[src/rtl/onehot_decoder_seq_pkg.sv]
// Shared types and constants for the registered one-hot decoder.
// The optional self-check (ONEHOT_DECODER_SEQ_CHECK_EN) also relies on these widths.
package onehot_pkg;

  localparam int ONEHOT_N = 8;
  localparam int ONEHOT_W = 3;

  typedef enum logic [1:0] {
    IDLE = 2'd0,
    HOLD = 2'd1,
    SCAN = 2'd2
  } state_t;

  function automatic logic [ONEHOT_N-1:0] onehot_of(input logic [ONEHOT_W-1:0] i);
    onehot_of    = '0;
    onehot_of[i] = 1'b1;
  endfunction

endpackage

[src/rtl/onehot_decoder_seq_if.sv]
// Code handshake, mode controls and select outputs of onehot_decoder_seq.
// Master drives codes and modes; slave is the decoder.
interface onehot_decoder_seq_if;
  import onehot_pkg::*;

  logic [ONEHOT_W-1:0] code_in;
  logic                code_valid;
  logic                code_ready;
  logic                en;
  logic                scan_mode;
  logic [ONEHOT_N-1:0] o;
  logic [ONEHOT_W-1:0] idx;
  logic                step;

  modport master (
    output code_in, code_valid, en, scan_mode,
    input  code_ready, o, idx, step
  );

  modport slave (
    input  code_in, code_valid, en, scan_mode,
    output code_ready, o, idx, step
  );
endinterface

[src/rtl/onehot_decoder_seq_check.sv]
// Combinational 8->3 encoder with a one-hot-valid flag; used by the optional
// consistency checker (ONEHOT_DECODER_SEQ_CHECK_EN) in onehot_decoder_seq.
module onehot_check
  import onehot_pkg::*;
(
  input  logic [ONEHOT_N-1:0] vec,
  output logic [ONEHOT_W-1:0] code,
  output logic                onehot
);

  always_comb begin
    code = '0;
    for (int i = 0; i < ONEHOT_N; i++) begin
      if (vec[i]) code = code | ONEHOT_W'(i);
    end
  end

  assign onehot = (vec != '0) && ((vec & (vec - ONEHOT_N'(1))) == '0);

endmodule

[src/rtl/onehot_decoder_seq.sv]
// Registered 3-to-8 one-hot decoder with valid/ready code input and auto-scan.
// Optional sticky consistency checker enabled by ONEHOT_DECODER_SEQ_CHECK_EN.
module onehot_decoder_seq
  import onehot_pkg::*;
#(
  parameter int SCAN_DIV   = 50000,
  parameter bit ACTIVE_LOW = 1'b0
) (
  input  logic                 clk,
  input  logic                 rst,
  onehot_decoder_seq_if.slave  bus
`ifdef ONEHOT_DECODER_SEQ_CHECK_EN
  ,
  output logic                 chk_err
`endif
);

  localparam int                  PW         = (SCAN_DIV > 1) ? $clog2(SCAN_DIV) : 1;
  localparam logic [PW-1:0]       PRESC_LAST = PW'(SCAN_DIV - 1);
  localparam logic [ONEHOT_N-1:0] O_IDLE     = ACTIVE_LOW ? '1 : '0;

  function automatic logic [ONEHOT_N-1:0] drive_line(input logic [ONEHOT_W-1:0] i);
    drive_line = ACTIVE_LOW ? ~onehot_of(i) : onehot_of(i);
  endfunction

  state_t              state_q, state_d;
  logic [PW-1:0]       presc_q, presc_d;
  logic [ONEHOT_W-1:0] idx_q, idx_d, idx_inc;
  logic [ONEHOT_N-1:0] o_q, o_d;
  logic                step_q, step_d;

  always_ff @(posedge clk) begin
    if (rst) begin
      state_q <= IDLE;
      presc_q <= '0;
      idx_q   <= '0;
      o_q     <= O_IDLE;
      step_q  <= 1'b0;
    end else begin
      state_q <= state_d;
      presc_q <= presc_d;
      idx_q   <= idx_d;
      o_q     <= o_d;
      step_q  <= step_d;
    end
  end

  assign idx_inc = idx_q + ONEHOT_W'(1);

  // Scan requests win over a code offered in the same cycle.
  always_comb begin
    state_d = state_q;
    presc_d = presc_q;
    idx_d   = idx_q;
    o_d     = o_q;
    step_d  = 1'b0;
    if (bus.en) begin
      unique case (state_q)
        IDLE, HOLD: begin
          if (bus.scan_mode) begin
            state_d = SCAN;
            presc_d = '0;
            if (state_q == IDLE) begin
              idx_d = '0;
              o_d   = drive_line('0);
            end
          end else if (bus.code_valid) begin
            state_d = HOLD;
            idx_d   = bus.code_in;
            o_d     = drive_line(bus.code_in);
          end
        end
        SCAN: begin
          if (!bus.scan_mode) begin
            state_d = HOLD;
            presc_d = '0;
          end else if (presc_q == PRESC_LAST) begin
            presc_d = '0;
            idx_d   = idx_inc;
            o_d     = drive_line(idx_inc);
            step_d  = 1'b1;
          end else begin
            presc_d = presc_q + PW'(1);
          end
        end
        default: state_d = IDLE;
      endcase
    end
  end

  always_comb begin
    bus.code_ready = !rst && bus.en && !bus.scan_mode && (state_q != SCAN);
  end

  assign bus.o    = o_q;
  assign bus.idx  = idx_q;
  assign bus.step = step_q;

`ifdef ONEHOT_DECODER_SEQ_CHECK_EN
  logic [ONEHOT_N-1:0] norm_o;
  logic [ONEHOT_W-1:0] enc_idx;
  logic                enc_ok;
  logic                chk_err_q, chk_err_d;

  assign norm_o = ACTIVE_LOW ? ~o_q : o_q;

  onehot_check u_chk (
    .vec    (norm_o),
    .code   (enc_idx),
    .onehot (enc_ok)
  );

  // IDLE legitimately drives no line, so one-hotness is only demanded elsewhere.
  always_comb begin
    chk_err_d = chk_err_q | (enc_idx != idx_q) | ((state_q != IDLE) && !enc_ok);
  end

  always_ff @(posedge clk) begin
    if (rst) chk_err_q <= 1'b0;
    else     chk_err_q <= chk_err_d;
  end

  assign chk_err = chk_err_q;
`endif

endmodule

[src/flat_wrapper.sv]
// flat-port wrapper written by rule: the top's interface ports become plain ports
module onehot_decoder_seq_flat import onehot_pkg::*;
#(
  parameter int SCAN_DIV   = 50000,
  parameter bit ACTIVE_LOW = 1'b0
)
  (clk, rst, bus_code_in, bus_code_valid, bus_en, bus_scan_mode, bus_code_ready, bus_o, bus_idx, bus_step);
  onehot_decoder_seq_if bus_i ();
  input  logic clk;
  input  logic rst;
  input wire logic [$bits(bus_i.code_in)-1:0] bus_code_in;
  input wire logic [$bits(bus_i.code_valid)-1:0] bus_code_valid;
  input wire logic [$bits(bus_i.en)-1:0] bus_en;
  input wire logic [$bits(bus_i.scan_mode)-1:0] bus_scan_mode;
  output wire logic [$bits(bus_i.code_ready)-1:0] bus_code_ready;
  output wire logic [$bits(bus_i.o)-1:0] bus_o;
  output wire logic [$bits(bus_i.idx)-1:0] bus_idx;
  output wire logic [$bits(bus_i.step)-1:0] bus_step;
  assign bus_i.code_in = bus_code_in;
  assign bus_i.code_valid = bus_code_valid;
  assign bus_i.en = bus_en;
  assign bus_i.scan_mode = bus_scan_mode;
  assign bus_code_ready = bus_i.code_ready;
  assign bus_o = bus_i.o;
  assign bus_idx = bus_i.idx;
  assign bus_step = bus_i.step;
  onehot_decoder_seq #(.SCAN_DIV(SCAN_DIV), .ACTIVE_LOW(ACTIVE_LOW)) u_core (.clk(clk), .rst(rst), .bus(bus_i));
endmodule
[config.mk]
export PLATFORM = asap7
export DESIGN_NAME = onehot_decoder_seq_flat
export DESIGN_NICKNAME = d
export VERILOG_FILES = /design/src/rtl/onehot_decoder_seq_pkg.sv /design/src/rtl/onehot_decoder_seq_if.sv /design/src/rtl/onehot_decoder_seq_check.sv /design/src/rtl/onehot_decoder_seq.sv /design/src/flat_wrapper.sv
export SDC_FILE = /design/constraint.sdc
export NUM_CORES = 1
export LEC_CHECK = 0
export ABC_AREA = 1
export BUFFER_PORTS_ARGS = -buffer_cell BUFx4_ASAP7_75t_R
export CORE_MARGIN = 1.2
export CORE_UTILIZATION = 45
export CORNER = WC
export CTS_BUF_LIST = BUFx2_ASAP7_75t_R
export DETAILED_ROUTE_END_ITERATION = 8
export PLACE_DENSITY = 0.71
export SYNTH_ARGS = -nofsm -noshare
export SYNTH_HDL_FRONTEND = slang
export SYNTH_SLANG_ARGS = --single-unit
[constraint.sdc]
# times in ps, capacitances in fF
create_clock -name clk -period 470 [get_ports clk]
set_input_delay 47 -clock clk [delete_from_list [all_inputs] [get_ports clk]]
set_output_delay 47 -clock clk [all_outputs]
set_load 10 [all_outputs]
* After elaboration in Yosys (flattened, before gate mapping)
Index checks and enable logic that the tools add are counted.
Storage, ports and cells: register bits 30, bits of input ports 8, logic and storage cells 63
Cells by class: reduce and logical (&&, ||, !) cells 14, eq/ne operators 10, $add $sub $neg 2, $lt $le $gt $ge 4, bitwise logic cells 3, muxes and demuxes 25
Operators by type and width (number):
- two-way mux 16 bit | 3
- two-way mux 8 bit | 5
- case mux 16 bit (2 select lines) | 1
- adder 16 x 1 -> 16 bit (second input constant) | 1
- == test 16 bit (second input constant) | 1
- case mux 8 bit (2 select lines) | 1
- two-way mux 3 bit | 5
- < comparator 3 x 4 -> 1 bit (second input constant) | 2
- inequality test 2 bit (second input constant) | 4
- demux 1 bit (select 3 bit) | 2
- greater-or-equal comparator 3 x 1 -> 1 bit (second input constant) | 2
- two-way mux 2 bit | 3
- case mux 3 bit (2 select lines) | 1
- AND reduction 3 bit | 2
- AND reduction 6 bit | 1
- logical AND 1 bit | 5
- case mux 2 bit (2 select lines) | 1
- OR reduction 4 bit | 1
- adder 3 x 1 -> 3 bit (second input constant) | 1
- two-way mux 1 bit | 3
- inequality test 3 x 2 -> 1 bit (second input constant) | 1
- inequality test 3 bit (second input constant) | 1
- inverter 1 bit | 3
- == test 2 x 1 -> 1 bit (second input constant) | 1
- 6 further kinds | 7

* Logic depth before layout (Yosys ltp)
Gate-level depths: netlist of run 1.
word-level depth 8, depth in mapped cells 11

* Worst setup path before layout of run 1
No wires, ideal clock.
path type register to register, start point register u_core.state_q[1], end point register u_core.presc_q[8], clock period less this slack 406.0 ps, path buffers 0, arrival time 376.0 ps, slack 64.0 ps, cell stages (with the launch flop) 8, path through DFFHQNx1 > NAND2x1 > AOI21x1 > NAND3x2 > INVx2 > AND2x2 > XOR2x1 > NOR2x2
On the way: cells in the longest elaborated chain, start to end 4, elaborated cells between the ends (all ways) 8, classes of those cells eq/ne (3); mux (1); reduce/logical (4)
RTL lines:
- start: declaration | RTL line onehot_decoder_seq.sv:26 | state_t state_q, state_d;
- start signal: assignment | RTL line onehot_decoder_seq.sv:40 | state_q <= state_d;
- == test 2 x 1 -> 1 bit / zero test 2 bit (equally long branches) | RTL line onehot_decoder_seq.sv:58 | unique case (state_q)
- OR reduction 2 bit | RTL line onehot_decoder_seq.sv:58
- inequality test 2 bit (no line) / nonzero test 2 bit (equally long branches)
- AND reduction 3 bit (no line)
- end signal: assignment | RTL line onehot_decoder_seq.sv:41 | presc_q <= presc_d;
- end: declaration | RTL line onehot_decoder_seq.sv:27 | logic [PW-1:0] presc_q, presc_d;
Parallel ways exist; a longest one is shown, timed or not. A chain may end at the register's enable or synchronous reset.

* Worst setup path in the final report of run 1
start point register u_core.state_q[0], end point output port bus_code_ready
On the way: cells in the longest elaborated chain, start to end 2
RTL lines:
- inequality test 2 bit | RTL line onehot_decoder_seq.sv:92 | bus.code_ready = !rst && bus.en && !bus.scan_mode && (state_q != SCAN);
- logical AND 1 bit | RTL line onehot_decoder_seq.sv:92
- end: declaration | RTL line flat_wrapper.sv:15 | output wire logic [$bits(bus_i.code_ready)-1:0] bus_code_ready;
No other way between the ends.

==> metrics.txt, run 1 <==
# TYPE chip_impl_metric gauge
chip_impl_info{name="run_status",value="finished clean"} 1
chip_impl_metric{name="utilization",unit="%"} 52.5
chip_impl_metric{name="grt_first_pass_wirelength",unit="µm"} 841
chip_impl_metric{name="drc_errors",unit=""} 0
chip_impl_metric{name="ir_worst_vdd",unit="µV"} 896
chip_impl_metric{name="final_critical_path_setup_slack",unit="ps"} 29.3
chip_impl_metric{name="num_vias",unit=""} 2014
chip_impl_metric{name="floorplan.io_pins",unit=""} 21
chip_impl_metric{name="detail_route.iter0.violations",unit=""} 32
chip_impl_metric{name="drv.max_cap_violation_count",unit=""} 0
chip_impl_metric{name="power.density",unit="mW/mm²"} 3390
chip_impl_info{name="critPathSlowestCell",value="DFFHQNx1_ASAP7_75t_R"} 1
chip_impl_metric{name="synth.cell_area",unit="µm²"} 31.0
chip_impl_metric{name="syn_inst",unit=""} 249
chip_impl_metric{name="postSynth.asyncResetShare",unit="%"} 0
chip_impl_metric{name="internal-power",unit="mW"} 0.0797
chip_impl_metric{name="yosys.cell_types.count",unit=""} 28
chip_impl_metric{name="ctsLongestPathBuffers",unit=""} 2
chip_impl_metric{name="post_synth.cell_area_avg",unit="µm²"} 0.124
chip_impl_metric{name="timing.final.crit_share",unit="%"} 93.8
chip_impl_metric{name="dp.cells",unit=""} 326
chip_impl_info{name="netlist.top_cell.by_area",value="DFFHQNx1_ASAP7_75t_R"} 1
chip_impl_metric{name="antenna_cells",unit=""} 0
chip_impl_info{name="holdCritStartpoint",value="bus_en"} 1
chip_impl_info{name="most_frequently_used_flop_master_after_synthesis",value="DFFHQNx1_ASAP7_75t_R"} 1
chip_impl_metric{name="netSwitchingFraction",unit="%"} 32.3
chip_impl_metric{name="port_buffers",unit=""} 20
chip_impl_metric{name="power.share.combinational",unit="%"} 20.6
chip_impl_metric{name="worstPathArrival",unit="ps"} 394
chip_impl_metric{name="p_switching",unit="mW"} 0.0381
chip_impl_info{name="timing.critical_path.cells",value="NAND2x1 -> BUFx3 -> AND2x2 -> AND3x1 -> BUFx4"} 1
chip_impl_metric{name="global_route.usage.total",unit="%"} 5.65
chip_impl_metric{name="layout_min_cycle_time",unit="ps"} 441
chip_impl_metric{name="grt_pass1_vias",unit=""} 1996
chip_impl_metric{name="detail-route-antenna-nets",unit=""} 0
chip_impl_info{name="synth.top_cells.by_area",value="DFFHQNx1_ASAP7_75t_R (28%), NAND3x1_ASAP7_75t_R (9.3%), AOI21x1_ASAP7_75t_R (7.5%)"} 1
chip_impl_metric{name="seq_power_share",unit="%"} 52.5
chip_impl_metric{name="initial_utilization",unit="%"} 46.6
chip_impl_metric{name="die_w",unit="µm"} 10.7
chip_impl_metric{name="grt-ovfl-total",unit=""} 0
chip_impl_metric{name="place.gp.congestion",unit=""} 0.540
chip_impl_metric{name="setup_violations",unit=""} 0
chip_impl_info{name="critical_path.endpoint_type",value="primary output"} 1
chip_impl_metric{name="drtPass1Iterations",unit=""} 4
chip_impl_metric{name="crit_required",unit="ps"} 423
chip_impl_metric{name="grt_max_degree",unit=""} 17
chip_impl_metric{name="clkLatencyLatePin",unit="ps"} 76
chip_impl_metric{name="area.growth.synth_to_final",unit="%"} 12.9
chip_impl_metric{name="setup_total_negative_slack",unit="ps"} 0
chip_impl_metric{name="final_stage_net_count",unit=""} 282
chip_impl_metric{name="power.clock.fraction",unit="%"} 26.9
chip_impl_metric{name="fp-row-count",unit=""} 30
chip_impl_info{name="clock-root-buffer",value="BUFx2_ASAP7_75t_R"} 1
chip_impl_info{name="critical_path.reg2reg.startpoint",value="u_core.presc_q[0]"} 1
chip_impl_metric{name="m3_routed_length",unit="µm"} 240
chip_impl_info{name="synth_most_common_cell",value="INVx1_ASAP7_75t_R"} 1
chip_impl_metric{name="leakagePower",unit="nW"} 410
chip_impl_metric{name="fmax",unit="MHz"} 2270
chip_impl_metric{name="synth.net_count",unit=""} 257
chip_impl_metric{name="routedWlPerCell",unit="µm"} 1.42
chip_impl_metric{name="path_clk_slew",unit="ps"} 47
chip_impl_metric{name="number_of_pins_with_negative_max_slew_slack_in_the_final_report",unit=""} 0
chip_impl_metric{name="post_route_cells_drive_above_1_share",unit="%"} 25.8
chip_impl_metric{name="fin_worst_skew",unit="ps"} 9.04
chip_impl_metric{name="final-hold-violation-count",unit=""} 0
chip_impl_metric{name="h-tree-depth",unit=""} 2
chip_impl_metric{name="worst-slew-pin-transition",unit="ps"} 225
chip_impl_info{name="cell_types_with_the_highest_counts_after_synthesis",value="INVx1_ASAP7_75t_R (37), DFFHQNx1_ASAP7_75t_R (30), NOR2x1_ASAP7_75t_R (23)"} 1
chip_impl_info{name="tritoncts",value="done"} 1
chip_impl_metric{name="synth.top_cell.area_share",unit="%"} 28.3
chip_impl_metric{name="dpl.hpwl",unit="µm"} 377
chip_impl_info{name="crit_start",value="u_core.state_q[0]"} 1
chip_impl_metric{name="finish.cell_count_without_fillers",unit=""} 335
chip_impl_metric{name="drt-m2-wl",unit="µm"} 191
chip_impl_metric{name="chipHeight",unit="µm"} 10.7
chip_impl_metric{name="totalWireLength",unit="µm"} 475
chip_impl_metric{name="yosysWarningCount",unit=""} 1
chip_impl_metric{name="avgViaCountPerCell",unit=""} 6.01
chip_impl_metric{name="m4RoutedLength",unit="µm"} 25
chip_impl_metric{name="core_area",unit="µm²"} 66.5
chip_impl_metric{name="clock_sinks",unit=""} 30
chip_impl_info{name="rsz0062_at_grt",value="no"} 1
chip_impl_metric{name="synth.ff_latch_count",unit=""} 30
chip_impl_info{name="worst_hold_path_type",value="in2reg"} 1
chip_impl_metric{name="synth_sequential_area_ratio",unit="%"} 28.3
chip_impl_metric{name="cts-buffers-inserted",unit=""} 5
chip_impl_metric{name="max_slew_margin",unit="%"} 29.7
chip_impl_metric{name="fp.dieArea",unit="µm²"} 114
chip_impl_metric{name="max_stage_delay",unit="ps"} 100
chip_impl_info{name="worstSetupStartpointType",value="register"} 1
chip_impl_metric{name="worst-path-max-fanout",unit=""} 10
chip_impl_info{name="worst-setup-path-type",value="reg2out"} 1
chip_impl_metric{name="dp_worst_setup_slack",unit="ps"} 31.5
-- final timing paths --
| check | slack (ps) | depth (start not counted) | to |
|---|---|---|---|
| min reg2reg | 92 | 3 | u_core.bus.o[1] |
| min | 10 | 2 | u_core.bus.step |
| max reg2reg | 32 | 8 | u_core.bus.o[3] |
| max | 29 | 5 | bus_code_ready |
-- cell families (layout without fill, tap and decap cells) --
family,Yosys count,in the layout,share of synthesized area (%)
and+or+nand+nor,104,104,37.2
xor gates and xnor gates,5,5,2.68
AOI/OAI and AO/OA,56,56,21.9
buffers and inverters,54,80,9.99
DFF,30,30,28.3
-- cell type report --
| cell class | instances | area [µm²] |
|---|---|---|
| clock buffer | 6 | 0.437 |
| multi-input combinational | 165 | 19.1 |
| timing repair buffer | 28 | 2.65 |
| inverter | 44 | 2.11 |
| fill | 355 | 31.6 |
| tap | 60 | 1.75 |
| sequential | 30 | 8.75 |
| clock inverter | 2 | 0.117 |
-- power groups by stage --
stage | Sequential [mW] | Combinational (mW) | Clock (mW)
after floorplan | 0.0645 | 0.0200 | 0
after global placement | 0.0648 | 0.0242 | 0
after detailed placement | 0.0648 | 0.0241 | 0
after CTS | 0.0621 | 0.0245 | 0.0326
after global routing | 0.0621 | 0.0256 | 0.0344
final | 0.0621 | 0.0243 | 0.0319
-- placed cells by master, fill, tap and decap left out, types with 3 or more instances in the layout --
cell type	synthesis	final
OAI21x1_ASAP7_75t_R	18	18
INVx1_ASAP7_75t_R	37	37
XOR2x2_ASAP7_75t_R	3	3
NOR2x1_ASAP7_75t_R	23	23
INVx2_ASAP7_75t_R	5	7
AOI21x1_ASAP7_75t_R	20	20
NAND2x2_ASAP7_75t_R	3	3
DFFHQNx1_ASAP7_75t_R	30	30
AND3x1_ASAP7_75t_R	15	15
NOR2x2_ASAP7_75t_R	6	6
BUFx4_ASAP7_75t_R	0	20
NAND2x1_ASAP7_75t_R	21	21
AO22x1_ASAP7_75t_R	8	8
AND2x2_ASAP7_75t_R	10	10
AO21x1_ASAP7_75t_R	6	6
BUFx2_ASAP7_75t_R	5	12
NAND3x1_ASAP7_75t_R	18	18
-- stage by stage --
| step | power, mW | cell area, µm² | hold slack [ps] |
|---|---|---|---|
| after floorplan | 0.0845 | 31.0 | 51.2 |
| after global placement | 0.0889 | 34.3 | 92.2 |
| after detailed placement | 0.0889 | 34.3 | 93.0 |
| after CTS | 0.119 | 34.9 | 7.29 |
| after global routing | 0.122 | 34.9 | 3.06 |
| final | 0.118 | 34.9 | 9.97 |
-- state kept, by name, summed over array words and instances, names as in the netlist --
register / flops
u_core.state_q: 2
u_core.bus.o: 8
u_core.bus.idx: 3
u_core.presc_q: 16
u_core.bus.step: 1
-- timing repair --
item / CTS / global route
setup buffers: 1 / 0
pin swaps: 0 / 0
hold buffers: 0 / 0
gates resized for setup: 0 / 1
setup endpoints to repair: 1 / 1
-- worst max-delay path, delay by kind of cell, from the launching register on --
family	cells	cell delay, ps
buffers and inverters	2	101
flip-flops	1	100
AND/OR/NAND/NOR	3	115
-- routing by layer --
layer / up-vias / part of all wire (%) / GRT usage, %
M1: 847 / - / -
M3: 67 / 51 / 11.7
M2: 1080 / 40 / 12.2
M6: 0 / 0 / 0
M5: 0 / 3.6 / 1.56
M4: 20 / 5.3 / 1.90
M7: - / 0 / 0
No activity file was read; power rests on OpenSTA's default activity.
==> inputs of run 2 (changes only) <==
Settings changed: HOLD_SLACK_MARGIN set to 12.0.
==> run 2 against run 1 <==
Effect of this change: die area unchanged; register-to-register slack about the same; worst setup slack about the same; core utilization increased by 0.22 points; first-iteration DRC count decreased by 22%; critical path type unchanged.
==> metrics.txt, run 2 (synthesis results as in run 1) <==
# TYPE chip_impl_metric gauge
chip_impl_info{name="run_status",value="finished clean"} 1
chip_impl_metric{name="totalWireLength",unit="µm"} 477
chip_impl_metric{name="num_vias",unit=""} 2020
chip_impl_metric{name="grt_first_pass_wirelength",unit="µm"} 843
chip_impl_metric{name="final-hold-violation-count",unit=""} 0
chip_impl_metric{name="grt_pass1_vias",unit=""} 1999
chip_impl_metric{name="fmax",unit="MHz"} 2270
chip_impl_metric{name="detail_route.iter0.violations",unit=""} 25
chip_impl_metric{name="power",unit="mW"} 0.118
chip_impl_metric{name="worst-path-max-fanout",unit=""} 10
chip_impl_metric{name="power.share.combinational",unit="%"} 20.7
chip_impl_metric{name="grt-ovfl-total",unit=""} 0
chip_impl_metric{name="layout_min_cycle_time",unit="ps"} 441
chip_impl_metric{name="drc_errors",unit=""} 0
chip_impl_metric{name="seq_power_share",unit="%"} 52.4
chip_impl_metric{name="avgViaCountPerCell",unit=""} 5.99
chip_impl_metric{name="port_buffers",unit=""} 20
chip_impl_metric{name="drv.max_cap_violation_count",unit=""} 0
chip_impl_metric{name="dp_worst_setup_slack",unit="ps"} 31.5
chip_impl_metric{name="h-tree-depth",unit=""} 2
chip_impl_info{name="worst-setup-path-type",value="reg2out"} 1
chip_impl_metric{name="ctsLongestPathBuffers",unit=""} 2
chip_impl_metric{name="cts-buffers-inserted",unit=""} 5
chip_impl_metric{name="path_clk_slew",unit="ps"} 46
chip_impl_metric{name="power.density",unit="mW/mm²"} 3380
chip_impl_metric{name="die_w",unit="µm"} 10.7
chip_impl_metric{name="setup_total_negative_slack",unit="ps"} 0
chip_impl_metric{name="fp.dieArea",unit="µm²"} 114
chip_impl_info{name="clock-root-buffer",value="BUFx2_ASAP7_75t_R"} 1
chip_impl_metric{name="place.gp.congestion",unit=""} 0.540
chip_impl_info{name="rsz0062_at_grt",value="no"} 1
chip_impl_info{name="mostFrequentLayoutCell",value="INVx1_ASAP7_75t_R"} 1
chip_impl_metric{name="power.clock.fraction",unit="%"} 26.8
chip_impl_metric{name="routedWlPerCell",unit="µm"} 1.42
chip_impl_info{name="worstSetupStartpointType",value="register"} 1
chip_impl_metric{name="timing.final.crit_share",unit="%"} 93.8
chip_impl_metric{name="post_route_cells_drive_above_1_share",unit="%"} 26.4
chip_impl_metric{name="internal-power",unit="mW"} 0.0799
chip_impl_metric{name="floorplan.io_pins",unit=""} 21
chip_impl_metric{name="ir_worst_vdd",unit="µV"} 896
chip_impl_metric{name="global_route.usage.total",unit="%"} 5.66
chip_impl_metric{name="crit_required",unit="ps"} 423
chip_impl_info{name="largest_register",value="u_core.presc_q"} 1
chip_impl_metric{name="drtPass1Iterations",unit=""} 4
chip_impl_metric{name="detail-route-antenna-nets",unit=""} 0
chip_impl_metric{name="setup_violations",unit=""} 0
chip_impl_metric{name="netSwitchingFraction",unit="%"} 32.2
chip_impl_metric{name="clock_sinks",unit=""} 30
chip_impl_metric{name="chipHeight",unit="µm"} 10.7
chip_impl_metric{name="area.growth.synth_to_final",unit="%"} 13.3
chip_impl_metric{name="grt_max_degree",unit=""} 17
chip_impl_metric{name="initial_utilization",unit="%"} 46.6
chip_impl_info{name="most-common-layout-cells",value="INVx1_ASAP7_75t_R (37), DFFHQNx1_ASAP7_75t_R (30), NOR2x1_ASAP7_75t_R (23)"} 1
chip_impl_metric{name="fp-row-count",unit=""} 30
chip_impl_metric{name="worst-slew-pin-transition",unit="ps"} 225
chip_impl_metric{name="antenna_cells",unit=""} 0
chip_impl_info{name="tritoncts",value="done"} 1
chip_impl_metric{name="fin_worst_skew",unit="ps"} 8.82
chip_impl_metric{name="p_switching",unit="mW"} 0.0381
chip_impl_metric{name="core_area",unit="µm²"} 66.5
chip_impl_metric{name="final_critical_path_setup_slack",unit="ps"} 29.2
chip_impl_info{name="worst_hold_path_type",value="in2reg"} 1
chip_impl_metric{name="leakagePower",unit="nW"} 412
chip_impl_metric{name="final_stage_net_count",unit=""} 284
chip_impl_info{name="critical_path.endpoint_type",value="primary output"} 1
chip_impl_metric{name="dpl.hpwl",unit="µm"} 377
chip_impl_metric{name="number_of_pins_with_negative_max_slew_slack_in_the_final_report",unit=""} 0
chip_impl_metric{name="number_of_flip_flops_under_the_largest_register_name",unit=""} 16
chip_impl_metric{name="max_slew_margin",unit="%"} 29.7
chip_impl_metric{name="clkLatencyLatePin",unit="ps"} 76
chip_impl_metric{name="worstPathArrival",unit="ps"} 394
run 2: cell types whose count changed in the layout (fill, tap and decap cells not counted):
cell               delta
BUFx2_ASAP7_75t_R     +2
run 2: power groups by stage:
stage	combinational, mW	sequential, mW	clock (mW)
after floorplan	0.0200	0.0645	0
after global placement	0.0242	0.0648	0
after detailed placement	0.0241	0.0648	0
after CTS	0.0246	0.0621	0.0326
after global routing	0.0258	0.0621	0.0344
final	0.0246	0.0621	0.0318
run 2: final timing paths:
kind	start	endpoint	slack, ps	cells after the start
worst max-delay path	u_core.state_q[0]	bus_code_ready	29	5
worst min-delay path	bus_scan_mode	u_core.state_q[0]	34	3
worst max register to register	u_core.presc_q[0]	u_core.bus.o[3]	32	8
worst min register to register	u_core.bus.o[1]	u_core.bus.o[1]	92	3
run 2: final cells by class:
| class | count | area, µm² |
|---|---|---|
| clock buffers | 6 | 0.437 |
| clock inverters | 2 | 0.117 |
| fillers | 352 | 31.4 |
| inverters | 44 | 2.11 |
| multi-input cells | 165 | 19.1 |
| flip-flops and latches | 30 | 8.75 |
| well taps | 60 | 1.75 |
| repair buffers | 30 | 2.80 |
run 2: through the flow:
stage | hold slack (ps) | instance area (µm²) | utilization [%] | std cells
after global placement | 92.2 | 34.3 | 51.6 | 326
after CTS | 12.3 | 35.0 | 52.6 | 336
final | 34.4 | 35.1 | 52.8 | 337
after floorplan | 51.2 | 31.0 | - | 249
after global routing | 29.8 | 35.1 | 52.8 | 337
after detailed placement | 93.0 | 34.3 | 51.6 | 326
run 2: repair_timing:
action                     4_1_cts  5_1_grt
hold endpoints to repair         1        7
hold buffers                     1        1
pin swaps                        0        0
setup endpoints to repair        1        1
gates resized for setup          0        1
setup buffers                    1        0
gates cloned                     0        0
run 2: worst max-delay path: stages, from the launching register on:
cell                  delay [ps]
DFFHQNx1_ASAP7_75t_R         100
NAND2x1_ASAP7_75t_R           37
BUFx3_ASAP7_75t_R             49
AND2x2_ASAP7_75t_R            42
AND3x1_ASAP7_75t_R            36
BUFx4_ASAP7_75t_R             51
run 2: metal layers:
layer | track usage (%) | wire length [µm] | vias to the layer above
M1 | - | - | 851
M2 | 12.3 | 193 | 1085
M6 | 0 | 0 | 0
M3 | 11.7 | 241 | 64
M7 | 0 | 0 | -
M5 | 1.56 | 17 | 0
M4 | 1.83 | 25 | 20
==> inputs of run 3 (changes only) <==
Settings changed: MAX_ROUTING_LAYER set to M5.
==> run 3 against run 2 <==
Effect of this change: combinational power about the same; wire length is 0.42% higher; critical path depth is the same; design area hardly changed; critical path type unchanged.
==> metrics.txt, run 3 (synthesis results as in run 1) <==
# TYPE chip_impl_metric gauge
chip_impl_info{name="largest_register",value="u_core.presc_q"} 1
chip_impl_metric{name="place.gp.congestion",unit=""} 0.564
chip_impl_metric{name="die_w",unit="µm"} 10.7
chip_impl_metric{name="drtPass1Iterations",unit=""} 2
chip_impl_metric{name="ir_worst_vdd",unit="µV"} 911
chip_impl_metric{name="grt-ovfl-total",unit=""} 0
chip_impl_metric{name="fin_worst_skew",unit="ps"} 8.68
chip_impl_metric{name="dpl.hpwl",unit="µm"} 379
chip_impl_metric{name="finalHoldWorstSlack",unit="ps"} 33.8
chip_impl_metric{name="global_route.usage.total",unit="%"} 7.42
chip_impl_metric{name="timing.final.crit_share",unit="%"} 94.5
chip_impl_metric{name="utilization",unit="%"} 52.8
chip_impl_info{name="timing.critical_path.cells",value="NAND2x1 -> BUFx3 -> AND2x2 -> AND3x1 -> BUFx4"} 1
chip_impl_metric{name="port_buffers",unit=""} 20
chip_impl_info{name="worst-setup-path-type",value="reg2out"} 1
chip_impl_metric{name="chipHeight",unit="µm"} 10.7
chip_impl_info{name="run_status",value="finished clean"} 1
chip_impl_metric{name="grt_max_degree",unit=""} 17
chip_impl_info{name="most-common-layout-cells",value="INVx1_ASAP7_75t_R (37), DFFHQNx1_ASAP7_75t_R (30), NOR2x1_ASAP7_75t_R (23)"} 1
chip_impl_metric{name="path_clk_slew",unit="ps"} 52
chip_impl_metric{name="clock_sinks",unit=""} 30
chip_impl_metric{name="timing.critical_path.buf_inv",unit=""} 2
chip_impl_metric{name="setup_violations",unit=""} 0
chip_impl_metric{name="power",unit="mW"} 0.119
chip_impl_metric{name="worst-slew-pin-transition",unit="ps"} 227
chip_impl_info{name="rsz0062_at_grt",value="no"} 1
chip_impl_metric{name="ctsLongestPathBuffers",unit=""} 2
chip_impl_metric{name="totalWireLength",unit="µm"} 479
chip_impl_metric{name="h-tree-depth",unit=""} 2
chip_impl_metric{name="cts-buffers-inserted",unit=""} 5
chip_impl_metric{name="post_route_cells_drive_above_1_share",unit="%"} 26.4
chip_impl_metric{name="crit_required",unit="ps"} 423
chip_impl_metric{name="max_stage_delay",unit="ps"} 101
chip_impl_metric{name="worstPathArrival",unit="ps"} 397
chip_impl_metric{name="leakagePower",unit="nW"} 412
chip_impl_metric{name="dp_worst_setup_slack",unit="ps"} 31.5
chip_impl_metric{name="drv.max_cap_violation_count",unit=""} 0
chip_impl_metric{name="drc_errors",unit=""} 0
chip_impl_metric{name="grt_first_pass_wirelength",unit="µm"} 846
chip_impl_metric{name="setup_total_negative_slack",unit="ps"} 0
chip_impl_metric{name="num_vias",unit=""} 2017
chip_impl_metric{name="dp.cells",unit=""} 326
chip_impl_info{name="mostFrequentLayoutCell",value="INVx1_ASAP7_75t_R"} 1
chip_impl_metric{name="routedWlPerCell",unit="µm"} 1.42
chip_impl_metric{name="initial_utilization",unit="%"} 46.6
chip_impl_info{name="clock-root-buffer",value="BUFx2_ASAP7_75t_R"} 1
chip_impl_metric{name="number_of_flip_flops_under_the_largest_register_name",unit=""} 16
chip_impl_metric{name="grt_pass1_vias",unit=""} 1999
chip_impl_metric{name="max_slew_margin",unit="%"} 29.0
chip_impl_metric{name="final_stage_net_count",unit=""} 284
chip_impl_info{name="worst_hold_path_type",value="in2reg"} 1
chip_impl_metric{name="clkLatencyLatePin",unit="ps"} 77
chip_impl_metric{name="antenna_cells",unit=""} 0
chip_impl_metric{name="number_of_pins_with_negative_max_slew_slack_in_the_final_report",unit=""} 0
chip_impl_metric{name="detail_route.iter0.violations",unit=""} 29
chip_impl_metric{name="fmax",unit="MHz"} 2250
chip_impl_info{name="critPathSlowestCell",value="DFFHQNx1_ASAP7_75t_R"} 1
chip_impl_metric{name="layout_min_cycle_time",unit="ps"} 444
chip_impl_metric{name="n_fill_cell",unit=""} 361
chip_impl_metric{name="finish.cell_count_without_fillers",unit=""} 337
chip_impl_info{name="tritoncts",value="done"} 1
chip_impl_metric{name="floorplan.io_pins",unit=""} 21
chip_impl_metric{name="area.growth.synth_to_final",unit="%"} 13.4
chip_impl_info{name="worstSetupStartpointType",value="register"} 1
chip_impl_metric{name="fp-row-count",unit=""} 30
chip_impl_metric{name="power.density",unit="mW/mm²"} 3390
chip_impl_metric{name="worst-path-max-fanout",unit=""} 10
chip_impl_metric{name="final_critical_path_setup_slack",unit="ps"} 25.8
chip_impl_metric{name="fp.dieArea",unit="µm²"} 114
chip_impl_metric{name="finish.instance_area",unit="µm²"} 35.1
chip_impl_metric{name="final-hold-violation-count",unit=""} 0
chip_impl_metric{name="place_area",unit="µm²"} 34.3
chip_impl_metric{name="core_area",unit="µm²"} 66.5
chip_impl_metric{name="avgViaCountPerCell",unit=""} 5.99
chip_impl_info{name="critical_path.endpoint_type",value="primary output"} 1
chip_impl_metric{name="detail-route-antenna-nets",unit=""} 0
chip_impl_info{name="cell_family_contributing_the_most_delay_on_the_critical_path",value="simple AND/OR/NAND/NOR gates"} 1
run 3: cell count changes in the layout (fill, tap and decap cells not counted), sizes merged:
cell / change
BUF: -1
INV: +1
run 3: where the power goes:
group	switching [mW]	internal [mW]	leakage, nW	total (mW)
clock	0.0219	0.0104	7.54	0.0323
sequential	0.00109	0.0609	76.4	0.0620
combinational	0.0164	0.00801	328	0.0247
total	0.0394	0.0793	412	0.119
run 3: final cells by class:
class,instances,area (µm²),share of cell area (%)
clock inverter,3,0.204,0.582
tap,60,1.75,4.99
timing repair buffer,30,2.80,7.98
sequential,30,8.75,24.9
inverter,44,2.11,6.02
multi-input combinational,165,19.1,54.5
clock buffer,5,0.365,1.04
run 3: worst min-delay path: cells and delay by family:
family / cells / cell delay, ps
buffers and inverters: 2 / 72
AO/OA/AOI/OAI: 1 / 20
run 3: final timing paths:
check	from	to	slack [ps]	depth (start not counted)
worst max register to register	u_core.presc_q[0]	u_core.bus.o[3]	29	8
worst max-delay path	u_core.state_q[0]	bus_code_ready	26	5
worst min-delay path	rst	u_core.bus.o[6]	34	3
worst min register to register	u_core.bus.o[1]	u_core.bus.o[1]	92	3
run 3: routing by layer:
| layer | vias up | wire length [µm] | track usage, % |
|---|---|---|---|
| M7 | - | 0 | - |
| M2 | 1068 | 185 | 12.0 |
| M3 | 76 | 248 | 11.9 |
| M6 | 0 | 0 | - |
| M4 | 22 | 28 | 1.87 |
| M1 | 851 | - | - |
| M5 | 0 | 16 | 1.71 |
run 3: timing repair:
action / in CTS / in global routing
hold endpoints to repair: 9 / 0
setup buffers: 1 / 0
gates resized for setup: 0 / 1
gates cloned: 0 / 0
hold buffers: 2 / 0
endpoints found under the setup margin: 1 / 1
